File: src/rtl/mem_arb_pkg.sv
// Shared types and defaults for the memory bus arbiter.
package mem_arb_pkg;

  localparam int STARVE_LIMIT_DEFAULT = 4;

  typedef enum logic [1:0] {
    ST_IDLE     = 2'd0,
    ST_ISSUE    = 2'd1,
    ST_WAIT_ACK = 2'd2,
    ST_RESP     = 2'd3
  } arb_state_e;

  typedef enum logic {
    OWN_INSTR = 1'b0,
    OWN_DATA  = 1'b1
  } owner_e;

  // Fields latched at grant and held for the life of the transaction.
  typedef struct packed {
    owner_e      owner;
    logic [31:0] addr;
    logic        we;
    logic [3:0]  be;
    logic [31:0] wdata;
  } txn_t;

endpackage

File: src/rtl/mem_bus_arbiter_if.sv
// Requester and downstream memory signals of the arbiter.
// slave = arbiter side, master = requesters plus memory environment.
interface mem_bus_arbiter_if;
  logic        instruction_valid;
  logic [31:0] instruction_addr;
  logic        instruction_ready;
  logic        instruction_ack;
  logic [31:0] instruction_read;

  logic        data_read_valid;
  logic        data_write_valid;
  logic [31:0] data_addr;
  logic [31:0] data_write;
  logic [3:0]  data_write_byte;
  logic        data_ready;
  logic        data_ack;
  logic [31:0] data_read;

  logic        mem_valid;
  logic [31:0] mem_addr;
  logic        mem_we;
  logic [31:0] mem_wdata;
  logic [3:0]  mem_be;
  logic        mem_ready;
  logic        mem_ack;
  logic [31:0] mem_rdata;

  modport slave (
    input  instruction_valid, instruction_addr,
    output instruction_ready, instruction_ack, instruction_read,
    input  data_read_valid, data_write_valid, data_addr, data_write, data_write_byte,
    output data_ready, data_ack, data_read,
    output mem_valid, mem_addr, mem_we, mem_wdata, mem_be,
    input  mem_ready, mem_ack, mem_rdata
  );

  modport master (
    output instruction_valid, instruction_addr,
    input  instruction_ready, instruction_ack, instruction_read,
    output data_read_valid, data_write_valid, data_addr, data_write, data_write_byte,
    input  data_ready, data_ack, data_read,
    input  mem_valid, mem_addr, mem_we, mem_wdata, mem_be,
    output mem_ready, mem_ack, mem_rdata
  );
endinterface

File: src/rtl/mem_arb_select.sv
// Grant selection: data wins unless the fetch side has been passed over
// STARVE_LIMIT times in a row while waiting.
module mem_arb_select
  import mem_arb_pkg::*;
#(
  parameter int STARVE_LIMIT = STARVE_LIMIT_DEFAULT
) (
  input  logic   clk,
  input  logic   reset_n,
  input  logic   instr_valid_i,
  input  logic   data_valid_i,
  input  logic   grant_en_i,
  output logic   grant_o,
  output owner_e owner_o
);

  localparam int CW = (STARVE_LIMIT < 1) ? 1 : $clog2(STARVE_LIMIT + 1);
  localparam logic [CW-1:0] LIMIT = CW'(STARVE_LIMIT);

  logic [CW-1:0] starve_q, starve_d;

  // Winner selection from the pending requests and the starvation count.
  always_comb begin
    grant_o = grant_en_i & (instr_valid_i | data_valid_i);
    if (data_valid_i && !(instr_valid_i && starve_q == LIMIT)) owner_o = OWN_DATA;
    else                                                      owner_o = OWN_INSTR;
  end

  // Count data grants made over a waiting fetch; saturate, clear on fetch grant.
  always_comb begin
    starve_d = starve_q;
    if (grant_o) begin
      if (owner_o == OWN_INSTR)                      starve_d = '0;
      else if (instr_valid_i && starve_q != LIMIT)   starve_d = starve_q + 1'b1;
    end
  end

  // Starvation counter register.
  always_ff @(posedge clk or negedge reset_n) begin
    if (!reset_n) starve_q <= '0;
    else          starve_q <= starve_d;
  end

endmodule

File: src/rtl/mem_bus_arbiter.sv
// Two-requester (fetch / data) arbiter onto a single-outstanding memory port.
// A grant may be taken from IDLE or from the RESP cycle, so back-to-back
// traffic issues once every two cycles; with nothing pending RESP returns
// to IDLE.
module mem_bus_arbiter
  import mem_arb_pkg::*;
#(
  parameter int STARVE_LIMIT = STARVE_LIMIT_DEFAULT
) (
  input logic             clk,
  input logic             reset_n,
  mem_bus_arbiter_if.slave bus
);

  arb_state_e  state_q, state_d;
  txn_t        txn_q, txn_d;
  logic        iready_q, iready_d, dready_q, dready_d;
  logic [31:0] iread_q, iread_d, dread_q, dread_d;

  logic   grant_en, grant, capture, data_valid;
  owner_e owner;

  assign data_valid = bus.data_read_valid | bus.data_write_valid;
  assign grant_en   = (state_q == ST_IDLE) || (state_q == ST_RESP);

  mem_arb_select #(.STARVE_LIMIT(STARVE_LIMIT)) u_select (
    .clk           (clk),
    .reset_n       (reset_n),
    .instr_valid_i (bus.instruction_valid),
    .data_valid_i  (data_valid),
    .grant_en_i    (grant_en),
    .grant_o       (grant),
    .owner_o       (owner)
  );

  // FSM state register.
  always_ff @(posedge clk or negedge reset_n) begin
    if (!reset_n) state_q <= ST_IDLE;
    else          state_q <= state_d;
  end

  // FSM next state; mem_ack is only honoured while a request is outstanding.
  always_comb begin
    state_d = state_q;
    case (state_q)
      ST_IDLE, ST_RESP: state_d = grant ? ST_ISSUE : ST_IDLE;
      ST_ISSUE:         if (bus.mem_ready) state_d = bus.mem_ack ? ST_RESP : ST_WAIT_ACK;
      ST_WAIT_ACK:      if (bus.mem_ack)   state_d = ST_RESP;
      default:          state_d = ST_IDLE;
    endcase
  end

  assign capture = (state_q != ST_RESP) && (state_d == ST_RESP);

  // Datapath next values: latch the winner at grant, capture read data on completion.
  always_comb begin
    txn_d    = txn_q;
    iready_d = 1'b0;
    dready_d = 1'b0;
    iread_d  = iread_q;
    dread_d  = dread_q;
    if (grant) begin
      txn_d.owner = owner;
      if (owner == OWN_DATA) begin
        // Both valids set is a store; wdata is zeroed for reads.
        txn_d.addr  = bus.data_addr;
        txn_d.we    = bus.data_write_valid;
        txn_d.be    = bus.data_write_byte;
        txn_d.wdata = bus.data_write_valid ? bus.data_write : '0;
        dready_d    = 1'b1;
      end else begin
        txn_d.addr  = bus.instruction_addr;
        txn_d.we    = 1'b0;
        txn_d.be    = 4'hF;
        txn_d.wdata = '0;
        iready_d    = 1'b1;
      end
    end
    if (capture) begin
      if (txn_q.owner == OWN_INSTR) iread_d = bus.mem_rdata;
      else                          dread_d = txn_q.we ? '0 : bus.mem_rdata;
    end
  end

  // Datapath registers.
  always_ff @(posedge clk or negedge reset_n) begin
    if (!reset_n) begin
      txn_q    <= '0;
      iready_q <= 1'b0;
      dready_q <= 1'b0;
      iread_q  <= '0;
      dread_q  <= '0;
    end else begin
      txn_q    <= txn_d;
      iready_q <= iready_d;
      dready_q <= dready_d;
      iread_q  <= iread_d;
      dread_q  <= dread_d;
    end
  end

  // Outputs decoded from state and held registers.
  always_comb begin
    bus.instruction_ready = iready_q;
    bus.data_ready        = dready_q;
    bus.instruction_ack   = (state_q == ST_RESP) && (txn_q.owner == OWN_INSTR);
    bus.data_ack          = (state_q == ST_RESP) && (txn_q.owner == OWN_DATA);
    bus.instruction_read  = iread_q;
    bus.data_read         = dread_q;
    bus.mem_valid         = (state_q == ST_ISSUE);
    bus.mem_addr          = txn_q.addr;
    bus.mem_we            = txn_q.we;
    bus.mem_wdata         = txn_q.wdata;
    bus.mem_be            = txn_q.be;
  end

endmodule

File: src/flat_wrapper.sv
// flat-port wrapper written by rule: the top's interface ports become plain ports
module mem_bus_arbiter_flat import mem_arb_pkg::*;
#(
  parameter int STARVE_LIMIT = STARVE_LIMIT_DEFAULT
)
  (clk, reset_n, bus_instruction_valid, bus_instruction_addr, bus_instruction_ready, bus_instruction_ack, bus_instruction_read, bus_data_read_valid, bus_data_write_valid, bus_data_addr, bus_data_write, bus_data_write_byte, bus_data_ready, bus_data_ack, bus_data_read, bus_mem_valid, bus_mem_addr, bus_mem_we, bus_mem_wdata, bus_mem_be, bus_mem_ready, bus_mem_ack, bus_mem_rdata);
  mem_bus_arbiter_if bus_i ();
  input logic clk;
  input logic reset_n;
  input wire logic [$bits(bus_i.instruction_valid)-1:0] bus_instruction_valid;
  input wire logic [$bits(bus_i.instruction_addr)-1:0] bus_instruction_addr;
  output wire logic [$bits(bus_i.instruction_ready)-1:0] bus_instruction_ready;
  output wire logic [$bits(bus_i.instruction_ack)-1:0] bus_instruction_ack;
  output wire logic [$bits(bus_i.instruction_read)-1:0] bus_instruction_read;
  input wire logic [$bits(bus_i.data_read_valid)-1:0] bus_data_read_valid;
  input wire logic [$bits(bus_i.data_write_valid)-1:0] bus_data_write_valid;
  input wire logic [$bits(bus_i.data_addr)-1:0] bus_data_addr;
  input wire logic [$bits(bus_i.data_write)-1:0] bus_data_write;
  input wire logic [$bits(bus_i.data_write_byte)-1:0] bus_data_write_byte;
  output wire logic [$bits(bus_i.data_ready)-1:0] bus_data_ready;
  output wire logic [$bits(bus_i.data_ack)-1:0] bus_data_ack;
  output wire logic [$bits(bus_i.data_read)-1:0] bus_data_read;
  output wire logic [$bits(bus_i.mem_valid)-1:0] bus_mem_valid;
  output wire logic [$bits(bus_i.mem_addr)-1:0] bus_mem_addr;
  output wire logic [$bits(bus_i.mem_we)-1:0] bus_mem_we;
  output wire logic [$bits(bus_i.mem_wdata)-1:0] bus_mem_wdata;
  output wire logic [$bits(bus_i.mem_be)-1:0] bus_mem_be;
  input wire logic [$bits(bus_i.mem_ready)-1:0] bus_mem_ready;
  input wire logic [$bits(bus_i.mem_ack)-1:0] bus_mem_ack;
  input wire logic [$bits(bus_i.mem_rdata)-1:0] bus_mem_rdata;
  assign bus_i.instruction_valid = bus_instruction_valid;
  assign bus_i.instruction_addr = bus_instruction_addr;
  assign bus_instruction_ready = bus_i.instruction_ready;
  assign bus_instruction_ack = bus_i.instruction_ack;
  assign bus_instruction_read = bus_i.instruction_read;
  assign bus_i.data_read_valid = bus_data_read_valid;
  assign bus_i.data_write_valid = bus_data_write_valid;
  assign bus_i.data_addr = bus_data_addr;
  assign bus_i.data_write = bus_data_write;
  assign bus_i.data_write_byte = bus_data_write_byte;
  assign bus_data_ready = bus_i.data_ready;
  assign bus_data_ack = bus_i.data_ack;
  assign bus_data_read = bus_i.data_read;
  assign bus_mem_valid = bus_i.mem_valid;
  assign bus_mem_addr = bus_i.mem_addr;
  assign bus_mem_we = bus_i.mem_we;
  assign bus_mem_wdata = bus_i.mem_wdata;
  assign bus_mem_be = bus_i.mem_be;
  assign bus_i.mem_ready = bus_mem_ready;
  assign bus_i.mem_ack = bus_mem_ack;
  assign bus_i.mem_rdata = bus_mem_rdata;
  mem_bus_arbiter #(.STARVE_LIMIT(STARVE_LIMIT)) u_core (.clk(clk), .reset_n(reset_n), .bus(bus_i));
endmodule
File: config.mk
export PLATFORM = asap7
export DESIGN_NAME = mem_bus_arbiter_flat
export DESIGN_NICKNAME = d
export VERILOG_FILES = /design/src/rtl/mem_arb_pkg.sv /design/src/rtl/mem_bus_arbiter_if.sv /design/src/rtl/mem_arb_select.sv /design/src/rtl/mem_bus_arbiter.sv /design/src/flat_wrapper.sv
export SDC_FILE = /design/constraint.sdc
export NUM_CORES = 1
export LEC_CHECK = 0
export BUFFER_PORTS_ARGS = -buffer_cell BUFx3_ASAP7_75t_R
export CELL_PAD_IN_SITES_DETAIL_PLACEMENT = 0
export CELL_PAD_IN_SITES_GLOBAL_PLACEMENT = 1
export CORE_MARGIN = 1
export CORE_UTILIZATION = 44
export CORNER = WC
export DETAILED_ROUTE_END_ITERATION = 7
export MAX_ROUTING_LAYER = M5
export PLACE_DENSITY_LB_ADDON = 0.12
export SLEW_MARGIN = 25
export SYNTH_ARGS = -nofsm -noshare
export SYNTH_HDL_FRONTEND = slang
export SYNTH_SLANG_ARGS = --single-unit
File: constraint.sdc
# times in ps, capacitances in fF
create_clock -name clk -period 770 [get_ports clk]
set_input_delay 115.5 -clock clk [delete_from_list [all_inputs] [get_ports clk]]
set_output_delay 115.5 -clock clk [all_outputs]
set_load 2 [all_outputs]
==> results of run 1 <==
[layout by cell type (no fill, tap or decap), drive strengths merged, types with 2 or more instances in the layout]
cell / count
OR3: 7
AND2: 2
TIEHI: 141
NAND2: 6
AO21: 6
AO222: 32
OAI21: 2
AND3: 2
AO221: 32
AOI21: 33
OA21: 39
NOR2: 2
DFFASRHQN: 141
INV: 152
AO22: 33
BUF: 317
AND4: 2
AOI211: 32
[power breakdown]
group / switching, mW / internal, mW
logic: 0.245 / 0.246
registers: 0.0365 / 0.290
clock network: 0.0652 / 0.0950
total: 0.347 / 0.631
[routing by layer]
layer,share of wire (%),vias to the layer above
M3,47,568
M2,36,4030
M6,0,0
M1,-,2648
M7,0,-
M4,9.7,168
M5,6.8,0
[worst paths after layout]
path,end,slack (ps),cells past startpoint
worst min-delay path,u_core.bus.mem_wdata[9],19,2
min in group asynchronous,u_core.bus.mem_wdata[7],26,3
worst min register to register,u_core.bus.instruction_read[11],85,1
max in group asynchronous,u_core.bus.mem_wdata[10],474,6
worst max-delay path,u_core.bus.instruction_read[9],206,7
worst max register to register,u_core.bus.instruction_read[9],206,7
[kinds of logic (layout without fill, tap and decap cells)]
family          count (synthesis)  in the layout
other cells                     1            141
flops                         141            141
simple gates                   25             25
buf+inv                       259            469
compound gates                209            209
xor+xnor                        2              2
[cell usage after synthesis]
library cell,instances
INVx1,144
DFFASRHQNx1,141
BUFx2,103
OA21x2,39
AOI21x1,33
AO221x1,32
AO222x2,32
AOI211x1,32
AO22x2,30
OR3x1,7
AO21x1,6
BUFx6f,6
NAND2x1,5
AO22x1,3
BUFx3,3
AND2x2,2
AND3x1,2
AND4x1,2
OAI21x1,2
AND5x1,1
BUFx12f,1
BUFx4f,1
BUFx5,1
NAND2x2,1
NOR2x1,1
NOR2x2,1
NOR3x1,1
OR2x4,1
OR4x1,1
TIEHIx1,1
XNOR2x1,1
XOR2x2,1
[area by class of cell]
type	count	area (µm²)
tie	141	6.17
clock inverter	8	0.671
fill	1178	91.5
clock buffer	23	4.37
tap	110	3.21
inverter	144	6.30
multi-input combinational	236	32.0
timing repair buffer	294	26.8
sequential	141	53.5
[sequential cells by signal, indices dropped and copies added (netlist names)]
signal	count
u_core.bus.mem_we	1
u_core.txn_q	1
u_core.bus.data_read	32
u_core.bus.mem_addr	32
u_core.bus.mem_wdata	32
u_core.u_select.starve_q	3
u_core.bus.instruction_ready	1
u_core.bus.data_ready	1
u_core.bus.instruction_read	32
u_core.state_q	2
u_core.bus.mem_be	4
[per-stage QoR]
step	power (mW)	worst slack, ps	instances	instance area (µm²)
2_1_floorplan	0.691	372	777	107
3_3_place_gp	0.806	228	1057	126
3_5_place_dp	0.814	207	1059	127
4_1_cts	0.976	204	1090	132
5_1_grt	1.02	187	1097	133
6_report	0.979	206	1097	133
==> flow_metrics.env, run 1 <==
export IMPL_status="complete, no violations"
export IMPL_cts_hold_buffers=0
export IMPL_num_rows=55
export IMPL_fin_nets=1114
export IMPL_wl_m4_um=236
export IMPL_fin_crit_sh_pct=73.3
export IMPL_gp_congestion=0.603
export IMPL_vias=7414
export IMPL_dp_hpwl_um=1810
export IMPL_irDropWorstVdd_mv=2.02
export IMPL_postCtsSetupBuffers=0
export IMPL_grt_usage_pct=12.9
export IMPL_htreeDepth=4
export IMPL_synth_fa_ha_area_share_pct=0
export IMPL_initial_utilization_pct=45.0
export IMPL_first_pass_iters=4
export IMPL_core_area_um2=225
export IMPL_use_m4_pct=3.74
export IMPL_cp_slowest_stage_delay_ps=114
export IMPL_totalWireLength_um=2430
export IMPL_slowest_stage="DFFASRHQNx1"
export IMPL_endpoint_kind="flip-flop"
export IMPL_area_growth_pct=31.7
export IMPL_fin_skew_ps=7.48
export IMPL_drc_errors=0
export IMPL_grt_pass1_vias=7210
export IMPL_yosysSeqAreaShare_pct=52.9
export IMPL_worst_path_buf_inv=4
export IMPL_holdWs_ps=18.5
export IMPL_post_cts_resized=0
export IMPL_die_area_um2=294
export IMPL_timing_critical_path_mode_cell="BUFx10"
export IMPL_crit_family="buffers and inverters"
export IMPL_via_per_inst=6.76
export IMPL_drv_slew=0
export IMPL_first_iter_violations=269
export IMPL_synth_area_um2=101
export IMPL_critPathKind="flip-flop to flip-flop"
export IMPL_fin_crit_ps=564
export IMPL_cp_required_ps=856
export IMPL_synth_area_per_cell_um2=0.159
export IMPL_synth_top_cells_by_area="DFFASRHQNx1, BUFx2, INVx1"
export IMPL_drv_cap=0
export IMPL_ioPinCount=277
export IMPL_yosys_warnings=1
export IMPL_max_freq_ghz=1.77
export IMPL_diodes=0
export IMPL_path_cells="INVx1 -> NAND2x1 -> BUFx4 -> AO21x2 -> BUFx10 -> BUFx10 -> AOI21x1"
export IMPL_synthSimpleGateAreaFrac_pct=2.45
export IMPL_crit_fanout=66
export IMPL_numCtsBuffers=17
export IMPL_die_w_um=17.1
export IMPL_path_clk_slew_ps=23
export IMPL_hold_class="input pin to flip-flop"
export IMPL_cts_root_buf="BUFx4"
export IMPL_grt_max_degree=87
export IMPL_tns_ps=0
export IMPL_critPathLaunch="u_core.state_q[1]"
export IMPL_synth_cell_types=32
export IMPL_overflow=0
export IMPL_cts_tree="done"
export IMPL_hold_start="bus_data_write[9]"
export IMPL_synth_comb_area_leader="compound AO/OA/AOI/OAI gates"
export IMPL_leakagePower_nw=1280
export IMPL_post_synth_xor_area_fraction_pct=0.332
export IMPL_arrival_ps=650
export IMPL_power_density_nw_per_um2=7360
export IMPL_drt_wirelength_per_cell_um=2.21
export IMPL_wl_m3_um=1150
export IMPL_final_antenna_net_count=0
export IMPL_wl_m2_um=879
export IMPL_clkLatencyLatePin_ps=121
export IMPL_portBuffers=276
export IMPL_yosys_area_top_type_share_pct=52.9
export IMPL_cp_start_kind="flip-flop"
export IMPL_synth_seq_cells=141
export IMPL_die_h_um=17.1
export IMPL_m2_usage_pct=22.2
export IMPL_tightest_slew_ps=226
export IMPL_clock_sinks=141
export IMPL_relSlewSlack_pct=29.5
export IMPL_setup_violations=0
export IMPL_gr_max_usage_layer="M2"
export IMPL_ctsLongestPathBuffers=2
export IMPL_use_m3_pct=18.7
export IMPL_fin_util_pct=59.2
export IMPL_yosys_area_top_type="DFFASRHQNx1"
export IMPL_synthCells=637
export IMPL_reg2reg_from="u_core.state_q[1]"
export IMPL_rsz0062_at_grt="no"
export IMPL_synth_compound_area_share_pct=28.9
export IMPL_hold_viol_final=0
export IMPL_layout_drive_gt1_share_pct=43.9
export IMPL_grt_pass1_wl_um=3780
Note: power is estimated with default switching activity, not from simulation.
==> run 2, diff against run 1 <==
--- a/config.mk
+++ b/config.mk
@@ -9,7 +9,7 @@
 export CELL_PAD_IN_SITES_DETAIL_PLACEMENT = 0
 export CELL_PAD_IN_SITES_GLOBAL_PLACEMENT = 1
 export CORE_MARGIN = 1
-export CORE_UTILIZATION = 44
+export CORE_UTILIZATION = 41
 export CORNER = WC
 export DETAILED_ROUTE_END_ITERATION = 7
 export MAX_ROUTING_LAYER = M5
==> constraint.sdc (replaced) <==
# times in ps, capacitances in fF
create_clock -name clk -period 570 [get_ports clk]
set_input_delay 85.5 -clock clk [delete_from_list [all_inputs] [get_ports clk]]
set_output_delay 85.5 -clock clk [all_outputs]
set_load 2 [all_outputs]
==> run 2 against run 1 <==
Worst setup slack got worse by 120 ps. Sequential share of layout area is 2.7 points lower. Clock-buffer cell count unchanged. Clock skew up 0.61 ps. Combinational power rose by 41%. Core utilization decreased by 0.050 points. Critical path depth fell by 2. Non-clock buffer count rose by 132. Die area up 6.4%. Largest cell class unchanged. Hold slack got worse by 4.9 ps. Global-route usage shrank 0.31 points. Sequential power grew 36%.
==> flow_metrics.env, run 2 (synthesized netlist as in run 1, its figures left out) <==
export IMPL_status="complete, no violations"
export IMPL_reg2reg_from="u_core.state_q[1]"
export IMPL_drv_cap=0
export IMPL_hold_viol_final=0
export IMPL_grt_usage_pct=12.6
export IMPL_reg2reg_setup_slack_ps=82
export IMPL_grt_pass1_wl_um=3970
export IMPL_cp_start_kind="flip-flop"
export IMPL_ctsLongestPathBuffers=2
export IMPL_arrival_ps=571
export IMPL_tightest_slew_ps=224
export IMPL_crit_fanout=50
export IMPL_portBuffers=276
export IMPL_endpoint_kind="flip-flop"
export IMPL_ioPinCount=277
export IMPL_nFillCells=1236
export IMPL_rsz0062_at_grt="no"
export IMPL_dp_hpwl_um=1850
export IMPL_htreeDepth=4
export IMPL_post_cts_resized=0
export IMPL_critPathLaunch="u_core.state_q[1]"
export IMPL_power_density_nw_per_um2=9540
export IMPL_initial_utilization_pct=41.9
export IMPL_critPathKind="flip-flop to flip-flop"
export IMPL_r2r_end="u_core.bus.instruction_read[13]"
export IMPL_fin_nets=1246
export IMPL_die_h_um=17.7
export IMPL_clkLatencyLatePin_ps=122
export IMPL_irDropWorstVdd_mv=3.56
export IMPL_diodes=0
export IMPL_numCtsBuffers=17
export IMPL_clock_sinks=141
export IMPL_cts_root_buf="BUFx4"
export IMPL_die_w_um=17.7
export IMPL_first_pass_iters=4
export IMPL_overflow=0
export IMPL_tns_ps=0
export IMPL_fin_skew_ps=8.09
export IMPL_num_rows=57
export IMPL_final_common_cell="BUFx3"
export IMPL_max_freq_ghz=2.05
export IMPL_setup_violations=0
export IMPL_grt_pass1_vias=7787
export IMPL_relSlewSlack_pct=30.1
export IMPL_drv_slew=0
export IMPL_gp_congestion=0.603
export IMPL_mostFrequentLayoutCells="BUFx3, INVx1, BUFx2, DFFASRHQNx1, TIEHIx1"
export IMPL_final_antenna_net_count=0
export IMPL_drt_wirelength_per_cell_um=2.06
export IMPL_area_growth_pct=41.3
export IMPL_totalWireLength_um=2540
export IMPL_cp_required_ps=653
export IMPL_via_per_inst=6.48
export IMPL_multi_input_area_um2=32.0
export IMPL_cts_tree="done"
export IMPL_hold_class="input pin to flip-flop"
export IMPL_fin_crit_ps=488
export IMPL_layout_drive_gt1_share_pct=50.5
export IMPL_seq_area_um2=53.5
export IMPL_grt_max_degree=91
export IMPL_fin_util_pct=59.2
export IMPL_drc_errors=0
export IMPL_vias=7999
export IMPL_cp_endpoint="u_core.bus.instruction_read[13]"
export IMPL_postCtsSetupBuffers=0
export IMPL_path_clk_slew_ps=23
export IMPL_fin_crit_sh_pct=85.6
export IMPL_die_area_um2=313
export IMPL_core_area_um2=241
export IMPL_r2r_cells=5
export IMPL_leakagePower_nw=1410
export IMPL_first_iter_violations=211
-- run 2: metrics by stage --
stage	setup WS, ps	instance area, µm²	std cells	power, mW	hold slack (ps)
after floorplan	172	107	777	0.933	57.3
after global placement	113	127	1069	1.09	84.4
after detailed placement	97.8	127	1069	1.10	84.1
after CTS	76.9	141	1220	1.37	0.0223
after global routing	62.7	143	1234	1.41	5.99
final	82.3	143	1234	1.36	13.6
-- run 2: worst min path at each step --
stage / from / to / slack [ps] / cells past startpoint
2_1_floorplan: reset_n / u_core.bus.data_read[0] / 57 / 0
3_3_place_gp: u_core.bus.instruction_read[11] / u_core.bus.instruction_read[11] / 84 / 1
3_5_place_dp: u_core.bus.instruction_read[16] / u_core.bus.instruction_read[16] / 84 / 1
4_1_cts: bus_data_addr[23] / u_core.bus.mem_addr[23] / 0.02 / 2
5_1_grt: bus_data_write[1] / u_core.bus.mem_wdata[1] / 6 / 3
6_report: bus_instruction_valid / u_core.u_select.starve_q[0] / 14 / 3
-- run 2: cell type report --
type | instances | share of cell area [%]
clock buffers | 23 | 3.02
clock inverters | 9 | 0.777
inverters | 144 | 4.42
multi-input cells | 236 | 22.5
flip-flops and latches | 141 | 37.5
well taps | 114 | 2.33
tie cells | 141 | 4.32
repair buffers | 426 | 25.2
-- run 2: critical path, cell delays in order, from the launching register on --
cell and delay, ps:
DFFASRHQNx1 115, INVx1 47, OR3x1 47, BUFx3 112, AOI211x1 75, AOI21x1 32
-- run 2: power breakdown --
| group | internal [mW] | leakage [nW] | switching, mW | total (mW) |
|---|---|---|---|---|
| clock network | 0.128 | 103 | 0.0944 | 0.223 |
| registers | 0.391 | 344 | 0.0515 | 0.443 |
| logic | 0.356 | 960 | 0.337 | 0.694 |
| total | 0.875 | 1410 | 0.483 | 1.36 |
-- run 2: timing repair --
| item | in CTS | in global routing |
|---|---|---|
| setup endpoints to repair | 0 | 0 |
| endpoints found under the hold margin | 104 | 30 |
| hold buffers | 119 | 12 |
-- run 2: layer usage --
layer	up-vias	wire length, µm	track usage [%]
M2	4375	921	20.8
M7	-	0	-
M5	0	135	3.84
M3	550	1240	19.2
M1	2912	-	-
M6	0	0	-
M4	162	243	3.88
==> run 3, diff against run 2 <==
--- a/config.mk
+++ b/config.mk
@@ -6,7 +6,7 @@
 export NUM_CORES = 1
 export LEC_CHECK = 0
 export BUFFER_PORTS_ARGS = -buffer_cell BUFx3_ASAP7_75t_R
-export CELL_PAD_IN_SITES_DETAIL_PLACEMENT = 0
+export CELL_PAD_IN_SITES_DETAIL_PLACEMENT = 1
 export CELL_PAD_IN_SITES_GLOBAL_PLACEMENT = 1
 export CORE_MARGIN = 1
 export CORE_UTILIZATION = 41
==> run 3 against run 2 <==
Combinational power is essentially flat. Sequential cell count is the same. Worst setup slack lost 3.4 ps. Via count grew 0.36%. Sequential share of layout area grew 0.15 points. Critical endpoint is now bus_mem_we. Non-clock buffer count shrank 1. Die area is the same. Sequential power is essentially flat.
==> flow_metrics.env, run 3 (synthesized netlist as in run 1, its figures left out) <==
export IMPL_final_area_um2=142
export IMPL_layout_drive_gt1_share_pct=50.4
export IMPL_portBuffers=276
export IMPL_tns_ps=0
export IMPL_fin_crit_sh_pct=86.2
export IMPL_clkLatencyLatePin_ps=123
export IMPL_drv_slew=0
export IMPL_first_iter_violations=183
export IMPL_first_pass_iters=6
export IMPL_holdWs_ps=8.58
export IMPL_hold_viol_final=0
export IMPL_multi_input_area_um2=32.0
export IMPL_switching_power_mw=0.489
export IMPL_use_m3_pct=22.1
export IMPL_cts_root_buf="BUFx4"
export IMPL_numCtsBuffers=17
export IMPL_grt_pass1_vias=8001
export IMPL_seq_power_share_pct=33.0
export IMPL_drt_wirelength_per_cell_um=2.27
export IMPL_rsz0062_at_grt="no"
export IMPL_grt_max_degree=91
export IMPL_gp_congestion=0.603
export IMPL_fin_skew_ps=8.16
export IMPL_crit_fanout=21
export IMPL_ioPinCount=277
export IMPL_clock_sinks=141
export IMPL_place_area_um2=127
export IMPL_hold_class="input pin to flip-flop"
export IMPL_totalWireLength_um=2790
export IMPL_dp_hpwl_um=1950
export IMPL_leakagePower_nw=1390
export IMPL_tightest_slew_ps=224
export IMPL_drc_errors=0
export IMPL_internal_power_mw=0.855
export IMPL_initial_utilization_pct=41.9
export IMPL_cts_tree="done"
export IMPL_postCtsSetupBuffers=0
export IMPL_seq_area_um2=53.5
export IMPL_vias=8028
export IMPL_diodes=0
export IMPL_via_per_inst=6.52
export IMPL_area_growth_pct=40.7
export IMPL_nFillCells=1754
export IMPL_use_m4_pct=4.82
export IMPL_status="complete, no violations"
export IMPL_final_antenna_net_count=0
export IMPL_drv_cap=0
export IMPL_die_area_um2=313
export IMPL_power_density_nw_per_um2=9470
export IMPL_grt_pass1_wl_um=4290
export IMPL_ctsLongestPathBuffers=2
export IMPL_relSlewSlack_pct=29.9
export IMPL_power_frac_comb_pct=51.7
export IMPL_cp_start_kind="flip-flop"
export IMPL_fin_nets=1245
export IMPL_swShare_pct=36.4
export IMPL_mostFrequentLayoutCells="BUFx3, INVx1, DFFASRHQNx1, TIEHIx1, BUFx2"
export IMPL_irDropWorstVdd_mv=3.20
export IMPL_endpoint_kind="output port"
export IMPL_gr_max_usage_layer="M3"
export IMPL_cp_required_ps=485
export IMPL_num_rows=57
export IMPL_die_w_um=17.7
export IMPL_fin_crit_ps=491
export IMPL_arrival_ps=406
export IMPL_m2_usage_pct=21.2
export IMPL_grt_usage_pct=13.7
export IMPL_max_freq_ghz=2.04
export IMPL_core_area_um2=241
export IMPL_htreeDepth=4
export IMPL_die_h_um=17.7
export IMPL_clkPwrFrac_pct=15.3
export IMPL_critPathKind="flip-flop to output port"
export IMPL_path_clk_slew_ps=23
export IMPL_overflow=0
export IMPL_final_common_cell="BUFx3"
export IMPL_setup_violations=0
run 3: cell count changes in the layout (fill, tap and decap cells not counted):
cell / change
INVx6: -1
INVx3: +4
BUFx2: -2
BUFx8: -1
BUFx10: -2
run 3: power groups by stage:
stage                     logic (mW)  registers (mW)  clock network [mW]
final                          0.695           0.444               0.206
after global routing           0.728           0.449               0.218
after CTS                      0.693           0.444               0.210
after detailed placement       0.655           0.449                   0
after global placement         0.646           0.447                   0
after floorplan                0.496           0.437                   0
run 3: per-stage QoR:
step | worst slack [ps] | util [%] | total power, mW | cells
after floorplan | 172 | - | 0.933 | 777
after global placement | 113 | 52.7 | 1.09 | 1069
after detailed placement | 95.1 | 52.7 | 1.10 | 1069
after CTS | 78.0 | 58.2 | 1.35 | 1215
after global routing | 64.1 | 59.0 | 1.40 | 1232
final | 78.9 | 59.0 | 1.35 | 1232
run 3: path summary, 6_finish.rpt:
kind / slack [ps] / cells after the start / start / to
worst min register to register: 84 / 1 / u_core.bus.instruction_read[4] / u_core.bus.instruction_read[4]
worst max register to register: 85 / 6 / u_core.state_q[0] / u_core.bus.mem_addr[14]
min in group asynchronous: 25 / 4 / reset_n / u_core.bus.mem_wdata[8]
worst max-delay path: 79 / 2 / u_core.bus.mem_we / bus_mem_we
max in group asynchronous: 307 / 7 / reset_n / u_core.bus.data_read[9]
worst min-delay path: 9 / 2 / bus_data_addr[2] / u_core.bus.mem_addr[2]
run 3: final cells by class:
type	instances	area share (%)
Inverter	144	4.43
Tap cell	114	2.34
Sequential cell	141	37.6
Clock inverter	12	0.903
Tie cell	141	4.34
Timing Repair Buffer	425	25.2
Multi-Input combinational cell	236	22.6
Clock buffer	19	2.57
run 3: metal layers:
layer  up-vias  share of wire [%]  wire [µm]
M1        2909                  -          -
M2        4400                 34        946
M3         552                 51       1420
M4         167                 10        292
M5           0                4.8        133
M6           0                  0          0
M7           -                  0          0
run 3: critical path: stages (launching register included):
cell,delay (ps)
DFFASRHQNx1,180
INVx1,55
BUFx3,45
run 3: what timing repair did:
action | in CTS | in global routing
hold buffers | 115 | 15
resized for setup | 0 | 0
endpoints found under the setup margin | 0 | 0
endpoints found under the hold margin | 120 | 33
